File: config.mk
export PLATFORM = ihp-sg13g2
export DESIGN_NAME = bcd_time_counter
export DESIGN_NICKNAME = d
export VERILOG_FILES = /design/src/rtl/bcd_time_counter.sv
export SDC_FILE = /design/constraint.sdc
export NUM_CORES = 1
export LEC_CHECK = 0
export BUFFER_PORTS_ARGS = -buffer_cell sg13g2_buf_1
export CAP_MARGIN = 20
export CORE_MARGIN = 20
export CORE_UTILIZATION = 39
export CTS_CLUSTER_DIAMETER = 60
export CTS_CLUSTER_SIZE = 6
export DETAILED_ROUTE_END_ITERATION = 8
export PLACE_DENSITY = 0.56
export REMOVE_ABC_BUFFERS = 1
export SYNTH_ARGS = -nofsm -noshare
export SYNTH_HDL_FRONTEND = slang
export SYNTH_SLANG_ARGS = --single-unit
File: constraint.sdc
create_clock -name clk -period 1.99 [get_ports clk]
set_input_delay 0.398 -clock clk [delete_from_list [all_inputs] [get_ports clk]]
set_output_delay 0.398 -clock clk [all_outputs]
set_load 0.02 [all_outputs]
File: src/rtl/bcd_time_counter.sv
// bcd_time_counter: BCD hh:mm:ss time-of-day counter with a seconds prescaler,
// runtime 12/24-hour display, validated time load and a single armed alarm.
// Time is always held internally in 24-hour BCD. The 12-hour view is derived
// combinationally, so switching display mode never disturbs the count.

module bcd_time_counter #(
  parameter int unsigned TICKS_PER_SEC = 50_000_000,
  parameter int unsigned PRESC_W       = 26
) (
  input  logic       clk,
  input  logic       rst_n,
  input  logic       en,
  input  logic       mode_12h,
  input  logic       load,
  input  logic [7:0] load_h,
  input  logic [7:0] load_m,
  input  logic [7:0] load_s,
  input  logic       alarm_wr,
  input  logic [7:0] alarm_h,
  input  logic [7:0] alarm_m,
  input  logic       alarm_arm,
  output logic [3:0] hourst,
  output logic [3:0] hoursu,
  output logic [3:0] mint,
  output logic [3:0] minu,
  output logic [3:0] sect,
  output logic [3:0] secu,
  output logic       pm,
  output logic       min_tick,
  output logic       day_tick,
  output logic       alarm_hit,
  output logic       load_err
);

  // Last prescaler value before it wraps and the second advances.
  localparam logic [PRESC_W-1:0] PRESC_MAX = PRESC_W'(TICKS_PER_SEC - 1);

  // Hour field check: units 0..9, and 20..23 is the only legal range with tens=2.
  function automatic logic hour_ok(input logic [7:0] h);
    return (h[3:0] <= 4'd9) &&
           ((h[7:4] < 4'd2) || ((h[7:4] == 4'd2) && (h[3:0] <= 4'd3)));
  endfunction

  // Minute/second field check: tens 0..5, units 0..9.
  function automatic logic min_sec_ok(input logic [7:0] v);
    return (v[7:4] <= 4'd5) && (v[3:0] <= 4'd9);
  endfunction

  // 24-hour time digits.
  logic [3:0] hour_t, hour_u, min_t, min_u, sec_t, sec_u;
  // Digits the time will take one second from now.
  logic [3:0] hour_t_n, hour_u_n, min_t_n, min_u_n, sec_t_n, sec_u_n;
  // Alarm digits (hh:mm, seconds implicitly 00).
  logic [3:0] al_h_t, al_h_u, al_m_t, al_m_u;

  logic [PRESC_W-1:0] presc;

  logic sec_wrap, min_wrap, hour_wrap;
  logic load_valid, alarm_valid;
  logic load_ok, alarm_ok;
  logic tick, advance;
  logic alarm_match;

  logic [4:0] hour_bin;
  logic [4:0] disp_hour;

  // Strobe qualification; an accepted load suppresses any coincident tick.
  always_comb begin
    load_valid  = hour_ok(load_h) && min_sec_ok(load_m) && min_sec_ok(load_s);
    alarm_valid = hour_ok(alarm_h) && min_sec_ok(alarm_m);
    load_ok     = load && load_valid;
    alarm_ok    = alarm_wr && alarm_valid;
    tick        = en && (presc == PRESC_MAX);
    advance     = tick && !load_ok;
  end

  // One-second increment with BCD carries seconds -> minutes -> hours, 23 wraps to 00.
  always_comb begin
    sec_u_n  = sec_u;
    sec_t_n  = sec_t;
    min_u_n  = min_u;
    min_t_n  = min_t;
    hour_u_n = hour_u;
    hour_t_n = hour_t;

    sec_wrap  = (sec_t == 4'd5) && (sec_u == 4'd9);
    min_wrap  = (min_t == 4'd5) && (min_u == 4'd9);
    hour_wrap = (hour_t == 4'd2) && (hour_u == 4'd3);

    if (sec_u != 4'd9) begin
      sec_u_n = sec_u + 4'd1;
    end else begin
      sec_u_n = 4'd0;
      sec_t_n = (sec_t == 4'd5) ? 4'd0 : sec_t + 4'd1;
    end

    if (sec_wrap) begin
      if (min_u != 4'd9) begin
        min_u_n = min_u + 4'd1;
      end else begin
        min_u_n = 4'd0;
        min_t_n = (min_t == 4'd5) ? 4'd0 : min_t + 4'd1;
      end
    end

    if (sec_wrap && min_wrap) begin
      if (hour_wrap) begin
        hour_t_n = 4'd0;
        hour_u_n = 4'd0;
      end else if (hour_u == 4'd9) begin
        hour_u_n = 4'd0;
        hour_t_n = hour_t + 4'd1;
      end else begin
        hour_u_n = hour_u + 4'd1;
      end
    end

    alarm_match = sec_wrap &&
                  (hour_t_n == al_h_t) && (hour_u_n == al_h_u) &&
                  (min_t_n == al_m_t) && (min_u_n == al_m_u);
  end

  // Prescaler: counts enabled cycles, restarts on an accepted load.
  always_ff @(posedge clk or negedge rst_n) begin
    if (!rst_n) begin
      presc <= '0;
    end else if (load_ok) begin
      presc <= '0;
    end else if (en) begin
      presc <= (presc == PRESC_MAX) ? '0 : presc + PRESC_W'(1);
    end
  end

  // Time registers: load has priority over the one-second advance.
  always_ff @(posedge clk or negedge rst_n) begin
    if (!rst_n) begin
      hour_t <= 4'd0;
      hour_u <= 4'd0;
      min_t  <= 4'd0;
      min_u  <= 4'd0;
      sec_t  <= 4'd0;
      sec_u  <= 4'd0;
    end else if (load_ok) begin
      hour_t <= load_h[7:4];
      hour_u <= load_h[3:0];
      min_t  <= load_m[7:4];
      min_u  <= load_m[3:0];
      sec_t  <= load_s[7:4];
      sec_u  <= load_s[3:0];
    end else if (advance) begin
      hour_t <= hour_t_n;
      hour_u <= hour_u_n;
      min_t  <= min_t_n;
      min_u  <= min_u_n;
      sec_t  <= sec_t_n;
      sec_u  <= sec_u_n;
    end
  end

  // Alarm registers; a write is compared against from the following tick on.
  always_ff @(posedge clk or negedge rst_n) begin
    if (!rst_n) begin
      al_h_t <= 4'd0;
      al_h_u <= 4'd0;
      al_m_t <= 4'd0;
      al_m_u <= 4'd0;
    end else if (alarm_ok) begin
      al_h_t <= alarm_h[7:4];
      al_h_u <= alarm_h[3:0];
      al_m_t <= alarm_m[7:4];
      al_m_u <= alarm_m[3:0];
    end
  end

  // Registered event pulses, visible together with the new time.
  always_ff @(posedge clk or negedge rst_n) begin
    if (!rst_n) begin
      min_tick  <= 1'b0;
      day_tick  <= 1'b0;
      alarm_hit <= 1'b0;
      load_err  <= 1'b0;
    end else begin
      min_tick  <= advance && sec_wrap;
      day_tick  <= advance && sec_wrap && min_wrap && hour_wrap;
      alarm_hit <= advance && alarm_arm && alarm_match;
      load_err  <= (load && !load_valid) || (alarm_wr && !alarm_valid);
    end
  end

  // Display hour: 24-hour digits pass through, 12-hour maps 0->12 and 13..23->1..11.
  always_comb begin
    hour_bin  = 5'(hour_t) * 5'd10 + 5'(hour_u);
    pm        = (hour_bin >= 5'd12);
    disp_hour = hour_bin;
    hourst    = hour_t;
    hoursu    = hour_u;
    if (mode_12h) begin
      if (hour_bin == 5'd0) begin
        disp_hour = 5'd12;
      end else if (hour_bin > 5'd12) begin
        disp_hour = hour_bin - 5'd12;
      end
      if (disp_hour >= 5'd10) begin
        hourst = 4'd1;
        hoursu = 4'(disp_hour - 5'd10);
      end else begin
        hourst = 4'd0;
        hoursu = 4'(disp_hour);
      end
    end
  end

  assign mint = min_t;
  assign minu = min_u;
  assign sect = sec_t;
  assign secu = sec_u;

endmodule

* After elaboration in Yosys (flattened, before gate mapping)
Index checks and enable logic that the tools add are counted.
Operators by class: $add $sub $neg 10, multiply operators 1, order comparisons 15, equal/unequal tests 17, multiplexer cells 36, reductions and logical operators 39
Operators by type and width (count):
- 2-to-1 mux 4 bit | 29
- 2-to-1 mux 26 bit | 3
- logical AND 1 bit | 29
- adder 26 x 1 -> 26 bit, second input constant | 1
- equality test 26 bit, second input constant | 1
- adder 4 x 1 -> 4 bit, second input constant | 6
- less-or-equal comparator 4 bit, second input constant | 5
- equality test 4 x 2 -> 1 bit, second input constant | 4
- equality test 4 bit | 4
- 2-to-1 mux 5 bit | 3
- equality test 4 bit, second input constant | 3
- less-or-equal comparator 4 x 3 -> 1 bit, second input constant | 3
- >= comparator 5 x 4 -> 1 bit, second input constant | 2
- equality test 4 x 3 -> 1 bit, second input constant | 2
- less-or-equal comparator 4 x 2 -> 1 bit, second input constant | 2
- less-than comparator 4 x 2 -> 1 bit, second input constant | 2
- != test 4 bit, second input constant | 2
- adder 5 x 4 -> 5 bit | 1
- > comparator 5 x 4 -> 1 bit, second input constant | 1
- logical NOT 5 bit | 1
- subtractor 5 x 4 -> 5 bit, second input constant | 1
- multiplier 4 x 3 -> 4 bit, second input constant | 1
- nonzero test 2 bit | 2
- subtractor 4 bit, second input constant | 1
- other kinds (5) | 9
Storage, ports and cells: bits in registers 70, input port bits 47, output and inout bits 29, logic and storage cells 133

* Depth between registers and ports, before layout
Gate-level depths: netlist (run 1).
depth in word-level cells 12, depth in mapped cells 11, depth with buffers taken out 8

* Least setup slack after synthesis (run 1)
Ideal clock, no wire load.
kind register to output, start point reg hour_t[1], end point out hoursu[1], data arrival time 1.309 ns, data required time 1.592 ns, setup slack 0.283 ns, cell stages (with the launch flop) 10, path buffers 1, path through dfrbpq_1 -> buf_2 -> o21ai_1 -> and2_1 -> a221oi_1 -> o21ai_1 -> nor2_2 -> o21ai_1 -> a21o_1 -> nand4_1
On the way: longest elaborated chain between the ends 9, elaborated cells on any way between the ends 12, those cells by class add/sub (3); mul (1); order compare (2); mux (5); reduce/logical (1)
RTL lines:
- start, declared | RTL line 50 | logic [3:0] hour_t, hour_u, min_t, min_u, sec_t, sec_u;
- start signal, assigned | RTL line 144 | hour_t <= load_h[7:4];
- start signal, assigned | RTL line 151 | hour_t <= hour_t_n;
- multiplier 4 x 3 -> 4 bit * | RTL line 192 | hour_bin = 5'(hour_t) * 5'd10 + 5'(hour_u);
- adder 5 x 4 -> 5 bit * | RTL line 192
- subtractor 5 x 4 -> 5 bit or > comparator 5 x 4 -> 1 bit (tied branches) | RTL line 201, 200
- 2-to-1 mux 5 bit | RTL line 200 | end else if (hour_bin > 5'd12) begin
- 2-to-1 mux 5 bit * | RTL line 198 | if (hour_bin == 5'd0) begin
- 2-to-1 mux 5 bit * | RTL line 197 | if (mode_12h) begin
- >= comparator 5 x 4 -> 1 bit or subtractor 4 bit (tied branches) | RTL line 203, 205
- 2-to-1 mux 4 bit * | RTL line 203 | if (disp_hour >= 5'd10) begin
- 2-to-1 mux 4 bit * | RTL line 197
- end, declared | RTL line 23 | output logic [3:0] hoursu,
Every way passes the cells marked *; elsewhere a longest branch is shown, timed or not. The select of a mux whose other input is x is not followed.

* Final worst setup path (run 1)
Ends and elaborated chain as after synthesis.

==> results_dict.tcl, run 1 <==
set metrics [dict create \
    clkTransAtPathRegs_ns 0.03 \
    cp-end-kind "output pin" \
    core_area_um2 21000 \
    via_per_inst 6.15 \
    final_cell_area_um2 9870 \
    routabilityCongestion 0.565 \
    die_y_um 187 \
    antenna_found_initial 0 \
    gr-total-overflow 0 \
    dp_hpwl_mm 13.7 \
    nets 715 \
    drc_errors 0 \
    synth_comb_area_leader "simple AND/OR/NAND/NOR gates" \
    maxCapViolCount 0 \
    path_class "reg -> out" \
    post_drt_wl_per_cell_um 25.5 \
    synth-compound-area-share_pct 9.33 \
    synthSimpleGateAreaFrac_pct 27.7 \
    worstMarginPinSlew_ns 0.366 \
    well_tap_count 0 \
    vias 4160 \
    largest_register_ffs 26 \
    cts_tree "built" \
    startpoint_type "flop" \
    min_path_type "in -> reg" \
    dieArea_um2 34900 \
    rsz0062_at_grt "true" \
    clock_skew_ns 0.00636 \
    netlist_top_cells_area "dfrbpq_1 41%, mux2_1 6.5%, nor2_1 5.2%" \
    synthFlopType "dfrbpq_1" \
    clock_latency_ns 0.30 \
    placed_area_um2 8920 \
    cts_root_buf "buf_8" \
    synthMuxAreaShare_pct 6.71 \
    finalMaxSlewViolations 0 \
    tns_ns -0.392 \
    drtPass1Iterations 4 \
    yosysUniqueCellTypes 36 \
    fp.dieW_um 187 \
    final_common_cell "buf_1" \
    power.leakage_nw 743 \
    worstPathMaxFanout 7 \
    vdd_drop_max_mv 5.95 \
    max_slew_margin_pct 85.4 \
    cts_buffers 17 \
    nFillCells 1282 \
    powerDensity_nw_per_um2 474 \
    synth_top_cell_by_area "dfrbpq_1" \
    syn_avg_cell_area_um2 15.3 \
    grt_pass1_wl_mm 27.4 \
    io_buffers 75 \
    diodes 0 \
    final_cell_mix "129 x buf_1, 66 x dfrbpq_1, 59 x nor2_1" \
    power_mw 4.68 \
    io_pins 76 \
    ys_seq_elements 70 \
    gr-usage-metal2_pct 17.2 \
    finalSetupViolCount 4 \
    pre_cts_ws_ns 0.0669 \
    fanout_violations 1 \
    grt_use_total_pct 6.99 \
    start_util_pct 40.0 \
    grt_pass1_vias 4317 \
    wirelength_mm 17.2 \
    largest_register "presc" \
    cp.required_ns 1.59 \
    clock.fmax_ghz 0.474 \
    crit_arrival_ns 1.71 \
    synth_xor_area_share_pct 9.66 \
    hold_viol_final 0 \
    syn_area_um2 8420 \
    std_cell_rows 38 \
    syn_inst 549 \
    seq_area_frac_synth_pct 40.8 \
    drive_above_1_share_pct 7.54 \
    register_area_um2 3440 \
    metal3_usage_pct 11.3 \
    metal4_usage_pct 0.117 \
    status "finished with violations" \
    yosysWarnings 1 \
    grt_max_degree 17 \
    timing.final.ws_setup_ns -0.119 \
    fin_crit_sh_pct 106 \
    top_usage_layer "Metal2" \
    postRouteAntennaNets 0 \
    drt_iter0_drc 176 \
    clock-sinks 70 \
    synth_top_area_share_pct 40.8 \
    multi_input_area_um2 4510 \
    holdWs_ns 0.253 \
    ctsHtreeMaxLevel 4 \
    violations "fanout limit, setup timing" \
    clk_path_buf_depth 2 \
    area_delta_synth_final_pct 17.3 \
    min_period_ns 2.11 \
]
stage by stage:
step / std cells / utilization [%]
final: 676 / 47.0
after global routing: 676 / 47.0
after CTS: 675 / 46.9
after detailed placement: 636 / 42.4
after global placement: 636 / 42.4
after floorplan: 512 / -
layer usage:
layer / share of wire (%) / vias up / wire length (um)
Metal3: 46 / 74 / 7870
Metal1: - / 2187 / -
Metal5: 0 / - / 0
Metal4: 1.7 / 0 / 289
Metal2: 53 / 1899 / 9060
report_power, final:
group / switching [mW] / internal [mW] / total, mW
Combinational: 0.371 / 0.353 / 0.725
Sequential: 0.115 / 2.10 / 2.22
Clock: 0.515 / 1.22 / 1.73
Total: 1.00 / 3.67 / 4.68
final cells by class:
type	count	area share, %
multi-input combinational	424	45.7
sequential	70	34.8
timing repair buffer	137	10.4
clock buffer	17	7.59
inverter	18	1.01
clock inverter	10	0.551
final timing paths:
check,to,slack [ns],from,cells past startpoint
min in group asynchronous,al_m_u[0],0.37,rst_n,1
hold reg to reg,al_h_t[3],0.28,al_h_t[3],1
hold / removal,minu[0],0.25,load_m[0],3
setup reg to reg,alarm_hit,0.15,sect[2],8
setup / recovery,hoursu[1],-0.12,hour_t[1],9
max in group asynchronous,hour_t[2],1.08,rst_n,3
critical path: stages (launching register included):
cell	delay (ns)
dfrbpq_2	0.21
o21ai_1	0.16
and2_2	0.16
a221oi_1	0.10
o21ai_1	0.17
nor2_2	0.10
o21ai_1	0.18
a21o_1	0.12
nand4_1	0.10
buf_2	0.12
cell families (layout without fill, tap and decap cells):
logic type | Yosys count | in the layout
xor+xnor | 56 | 56
flops | 70 | 70
mux | 31 | 31
simple gates | 257 | 257
compound gates | 80 | 80
buf+inv | 55 | 182
synthesized netlist by cell type, types with 9 or more instances:
cell type / instances
dfrbpq_1: 70
nor2_1: 60
nand2_1: 57
o21ai_1: 44
mux2_1: 30
xnor2_1: 30
xor2_1: 26
nand4_1: 20
nand3_1: 19
inv_1: 17
a21oi_1: 16
nor2b_1: 16
nor3_1: 16
buf_1: 14
and2_1: 12
buf_2: 11
nor4_1: 11
a22oi_1: 10
buf_4: 10
nand2b_1: 9
timing repair:
action | in CTS | in global routing
gates resized for setup | 13 | 4
pin swaps | 9 | 7
setup buffers | 12 | 1
hold buffers | 0 | 0
cloned | 0 | 0
endpoints found under the setup margin | 4 | 5
No activity file was read; power rests on OpenSTA's default activity.
==> run 2: changes to the inputs <==
==> constraint.sdc (replaced) <==
create_clock -name clk -period 2.5 [get_ports clk]
set_input_delay 0.125 -clock clk [delete_from_list [all_inputs] [get_ports clk]]
set_output_delay 0.125 -clock clk [all_outputs]
set_load 0.02 [all_outputs]
==> results_dict.tcl, run 2 (same netlist as run 1, synthesis figures left out) <==
set metrics [dict create \
    status "finished with violations" \
    violations "fanout limit" \
    dieArea_um2 34900 \
    min_path_type "in -> reg" \
    final_common_cell "buf_1" \
    area_delta_synth_final_pct 15.9 \
    drive_above_1_share_pct 5.17 \
    largest_register "presc" \
    path_class "reg -> out" \
    start_util_pct 40.0 \
    min_period_ns 2.17 \
    crit_arrival_ns 2.04 \
    post_drt_wl_per_cell_um 25.5 \
    timing.final.ws_setup_ns 0.334 \
    drc_errors 0 \
    slowest_delay_ns 0.27 \
    core_area_um2 21000 \
    clk_path_buf_depth 2 \
    tns_ns 0 \
    ctsResizeCount 0 \
    diodes 0 \
    maxCapViolCount 0 \
    ctsHtreeMaxLevel 4 \
    clock_skew_ns 0.00590 \
    cp-end-kind "output pin" \
    worstMarginPinSlew_ns 0.428 \
    std_cell_rows 38 \
    finalSetupViolCount 0 \
    largest_register_ffs 26 \
    die_y_um 187 \
    slowest_stage "dfrbpq_1" \
    placed_cells 624 \
    register_area_um2 3430 \
    multi_input_area_um2 4490 \
    wirelength_mm 16.8 \
    powerDensity_nw_per_um2 376 \
    rsz0062_at_grt "false" \
    grt_max_degree 17 \
    grt_pass1_vias 4289 \
    via_per_inst 6.17 \
    grt_pass1_wl_mm 26.8 \
    antenna_found_initial 0 \
    drt_iter0_drc 145 \
    grt_use_total_pct 6.74 \
    fin_crit_sh_pct 86.6 \
    startpoint_type "flop" \
    pre_cts_ws_ns 0.541 \
    power.leakage_nw 756 \
    io_buffers 75 \
    nets 697 \
    holdWs_ns 0.0121 \
    nFillCells 1259 \
    well_tap_count 0 \
    path_cells "buf_1 > o21ai_1 > and2_1 > a221oi_1 > o21ai_1 > nor2_2 > mux2_1 > o21ai_1 > a21oi_1 > buf_1" \
    postRouteAntennaNets 0 \
    worstPathMaxFanout 8 \
    clkTransAtPathRegs_ns 0.03 \
    dp_hpwl_mm 13.3 \
    drtPass1Iterations 4 \
    gr-total-overflow 0 \
    hold_viol_final 0 \
    cts_root_buf "buf_8" \
    cts_buffers 17 \
    routabilityCongestion 0.565 \
    max_slew_margin_pct 82.9 \
    utilization_pct 46.4 \
    vdd_drop_max_mv 5.74 \
    clock_latency_ns 0.30 \
    vias 4058 \
    clock.fmax_ghz 0.462 \
    cp.required_ns 2.38 \
    cts_tree "built" \
    final_cell_mix "112 x buf_1, 70 x dfrbpq_1, 60 x nor2_1" \
    fanout_violations 1 \
    io_pins 76 \
    finalMaxSlewViolations 0 \
    crit_top_cell "o21ai_1" \
    fin_cells 658 \
    clock-sinks 70 \
    fp.dieW_um 187 \
]
[run 2: changes by cell type in the layout (fill, tap and decap cells not counted), moves of 4 or more]
cell	change
dfrbpq_2	-4
dfrbpq_1	+4
dlygate4sd3_1	+7
buf_2	-7
buf_1	-17
[run 2: what timing repair did]
item                      4_1_cts  5_1_grt
hold buffers                    7        0
hold endpoints to repair        7        0
setup buffers                   0        0
[run 2: routing by layer]
layer,wire length [um],global-route usage (%)
Metal3,7770,10.9
Metal5,0,0
Metal2,8640,16.5
Metal4,341,0.195
[run 2: final timing paths]
check                      slack, ns  startpoint  depth (start not counted)        end
max in group asynchronous       1.77       rst_n                          3   presc[0]
max reg2reg                     0.56     sect[0]                          8  alarm_hit
min reg2reg                     0.29   al_h_t[2]                          1  al_h_t[2]
max                             0.33   hour_u[2]                         10  hoursu[3]
min in group asynchronous       0.17       rst_n                          1  al_m_t[0]
min                             0.01   load_m[2]                          3    minu[2]
[run 2: layout make-up]
class / instances / share of cell area (%)
Inverter: 18 / 1.02
Timing Repair Buffer: 119 / 9.51
Sequential cell: 70 / 35.2
Clock inverter: 10 / 0.558
Clock buffer: 17 / 7.68
Multi-Input combinational cell: 424 / 46.1
[run 2: report_power, final]
part | internal, mW | switching, mW
Sequential | 1.67 | 0.0919
Combinational | 0.247 | 0.285
Clock | 0.968 | 0.405
[run 2: critical path, delay by kind of cell, from the launching register on]
family	cells	cell delay, ns
multiplexers	1	0.20
AND/OR/NAND/NOR	2	0.27
buffers and inverters	2	0.32
flip-flops	1	0.27
AO/OA/AOI/OAI	5	0.68
[run 2: stage by stage]
step                      instance area [um2]  power, mW
after CTS                                9750       3.69
final                                    9750       3.67
after floorplan                          8020       2.13
after global placement                   8830       2.29
after detailed placement                 8830       2.31
after global routing                     9750       3.81
==> run 3: changes to the inputs <==
Settings changed: PLACE_DENSITY 0.56 to 0.68.
Clock period 2.5 ns to 1.7 ns, I/O delays scaled along.
==> results_dict.tcl, run 3 (same netlist as run 1, synthesis figures left out) <==
set metrics [dict create \
    vias 4441 \
    post_drt_wl_per_cell_um 24.8 \
    final_cell_mix "144 x buf_1, 65 x dfrbpq_1, 58 x nor2_1" \
    fanout_violations 1 \
    path_class "reg -> out" \
    maxCapViolCount 0 \
    dieArea_um2 34900 \
    worstMarginPinSlew_ns 0.261 \
    grt_pass1_wl_mm 28.2 \
    crit_arrival_ns 1.80 \
    grt_max_degree 17 \
    fin_crit_sh_pct 111 \
    max_slew_margin_pct 89.6 \
    clock_skew_ns 0.0101 \
    worstPathMaxFanout 8 \
    drc_errors 0 \
    powerDensity_nw_per_um2 525 \
    clk_path_buf_depth 2 \
    antenna_found_initial 0 \
    nFillCells 1225 \
    vdd_drop_max_mv 6.39 \
    routabilityCongestion 0.552 \
    dp_hpwl_mm 13.6 \
    clock_latency_ns 0.30 \
    die_y_um 187 \
    drive_above_1_share_pct 9.25 \
    drt_iter0_drc 215 \
    min_path_type "in -> reg" \
    startpoint_type "flop" \
    largest_register_ffs 26 \
    clkTransAtPathRegs_ns 0.03 \
    drtPass1Iterations 4 \
    cts_tree "built" \
    diodes 0 \
    std_cell_rows 38 \
    power_mw 5.64 \
    pre_cts_ws_ns 0.0441 \
    status "finished with violations" \
    violations "fanout limit, setup timing" \
    hold_viol_final 0 \
    gr-total-overflow 0 \
    nets 774 \
    via_per_inst 6.04 \
    final_common_cell "buf_1" \
    cts_buffers 17 \
    rsz0062_at_grt "true" \
    clock-sinks 70 \
    grt_pass1_vias 4452 \
    cts_root_buf "buf_8" \
    cp.required_ns 1.62 \
    wirelength_mm 18.2 \
    power.leakage_nw 706 \
    start_util_pct 40.0 \
    area_delta_synth_final_pct 27.6 \
    fp.dieW_um 187 \
    finalMaxSlewViolations 0 \
    utilization_pct 51.1 \
    final_cell_area_um2 10700 \
    io_buffers 75 \
    ctsHtreeMaxLevel 4 \
    grt_use_total_pct 7.05 \
    io_pins 76 \
    core_area_um2 21000 \
    postRouteAntennaNets 0 \
    timing.final.ws_setup_ns -0.181 \
    clock.fmax_ghz 0.532 \
    min_period_ns 1.88 \
    finalSetupViolCount 4 \
    placed_area_um2 8980 \
    largest_register "presc" \
    cp-end-kind "output pin" \
    well_tap_count 0 \
]
==> run 3: cell types whose count changed in the layout (fill, tap and decap cells not counted), sizes merged <==
cell	previous run	this run
buf	129	180
dlygate4sd3	7	33
==> run 3: through the flow <==
step / std cells / hold slack [ns] / TNS, ns
after floorplan: 512 / 0.181 / -55.33
after global placement: 641 / 0.244 / 0
after detailed placement: 641 / 0.244 / 0
after CTS: 711 / 0.000544 / -0.429
after global routing: 735 / 0.0217 / -1.40
final: 735 / 0.0262 / -0.662
==> run 3: metal layers <==
layer	vias up	global-route usage, %	routed length [um]
Metal2	2022	18.4	9880
Metal5	-	0	0
Metal1	2311	-	-
Metal3	108	10.7	7840
Metal4	0	0	485
==> run 3: worst paths after layout <==
path,slack [ns],start,cells after the start,endpoint
max reg2reg,0.06,presc[14],9,alarm_hit
min reg2reg,0.28,al_h_t[3],1,al_h_t[3]
max,-0.18,hour_t[1],11,hoursu[2]
max in group asynchronous,1.10,rst_n,3,presc[17]
min,0.03,load_s[1],3,secu[1]
min in group asynchronous,0.15,rst_n,1,alarm_hit
==> run 3: cell type report <==
| class | count | area (um2) | area share (%) |
|---|---|---|---|
| clock inverter | 10 | 54.4 | 0.507 |
| inverter | 18 | 99.8 | 0.929 |
| timing repair buffer | 196 | 1850 | 17.3 |
| clock buffer | 17 | 749 | 6.98 |
| multi-input combinational | 424 | 4540 | 42.3 |
| sequential | 70 | 3440 | 32.0 |
==> run 3: critical path, stage by stage, from the launching register on <==
cell and delay, ns:
dfrbpq_2 0.22, buf_1 0.09, a21o_1 0.12, a221oi_1 0.19
buf_1 0.15, nor2_2 0.07, nor2_2 0.10, buf_2 0.11
buf_2 0.08, mux2_1 0.15, mux2_1 0.14, buf_8 0.09
==> run 3: where the power goes <==
| group | switching [mW] | total, mW | internal [mW] |
|---|---|---|---|
| Combinational | 0.485 | 1.02 | 0.538 |
| Clock | 0.585 | 2.01 | 1.42 |
| Sequential | 0.140 | 2.60 | 2.46 |
| Total | 1.21 | 5.64 | 4.43 |
==> run 3: timing repair <==
item,CTS,global route
hold buffers,31,2
cloned,0,0
resized for setup,6,27
endpoints found under the hold margin,31,2
pin swaps,10,18
setup endpoints to repair,4,21
setup buffers,12,22
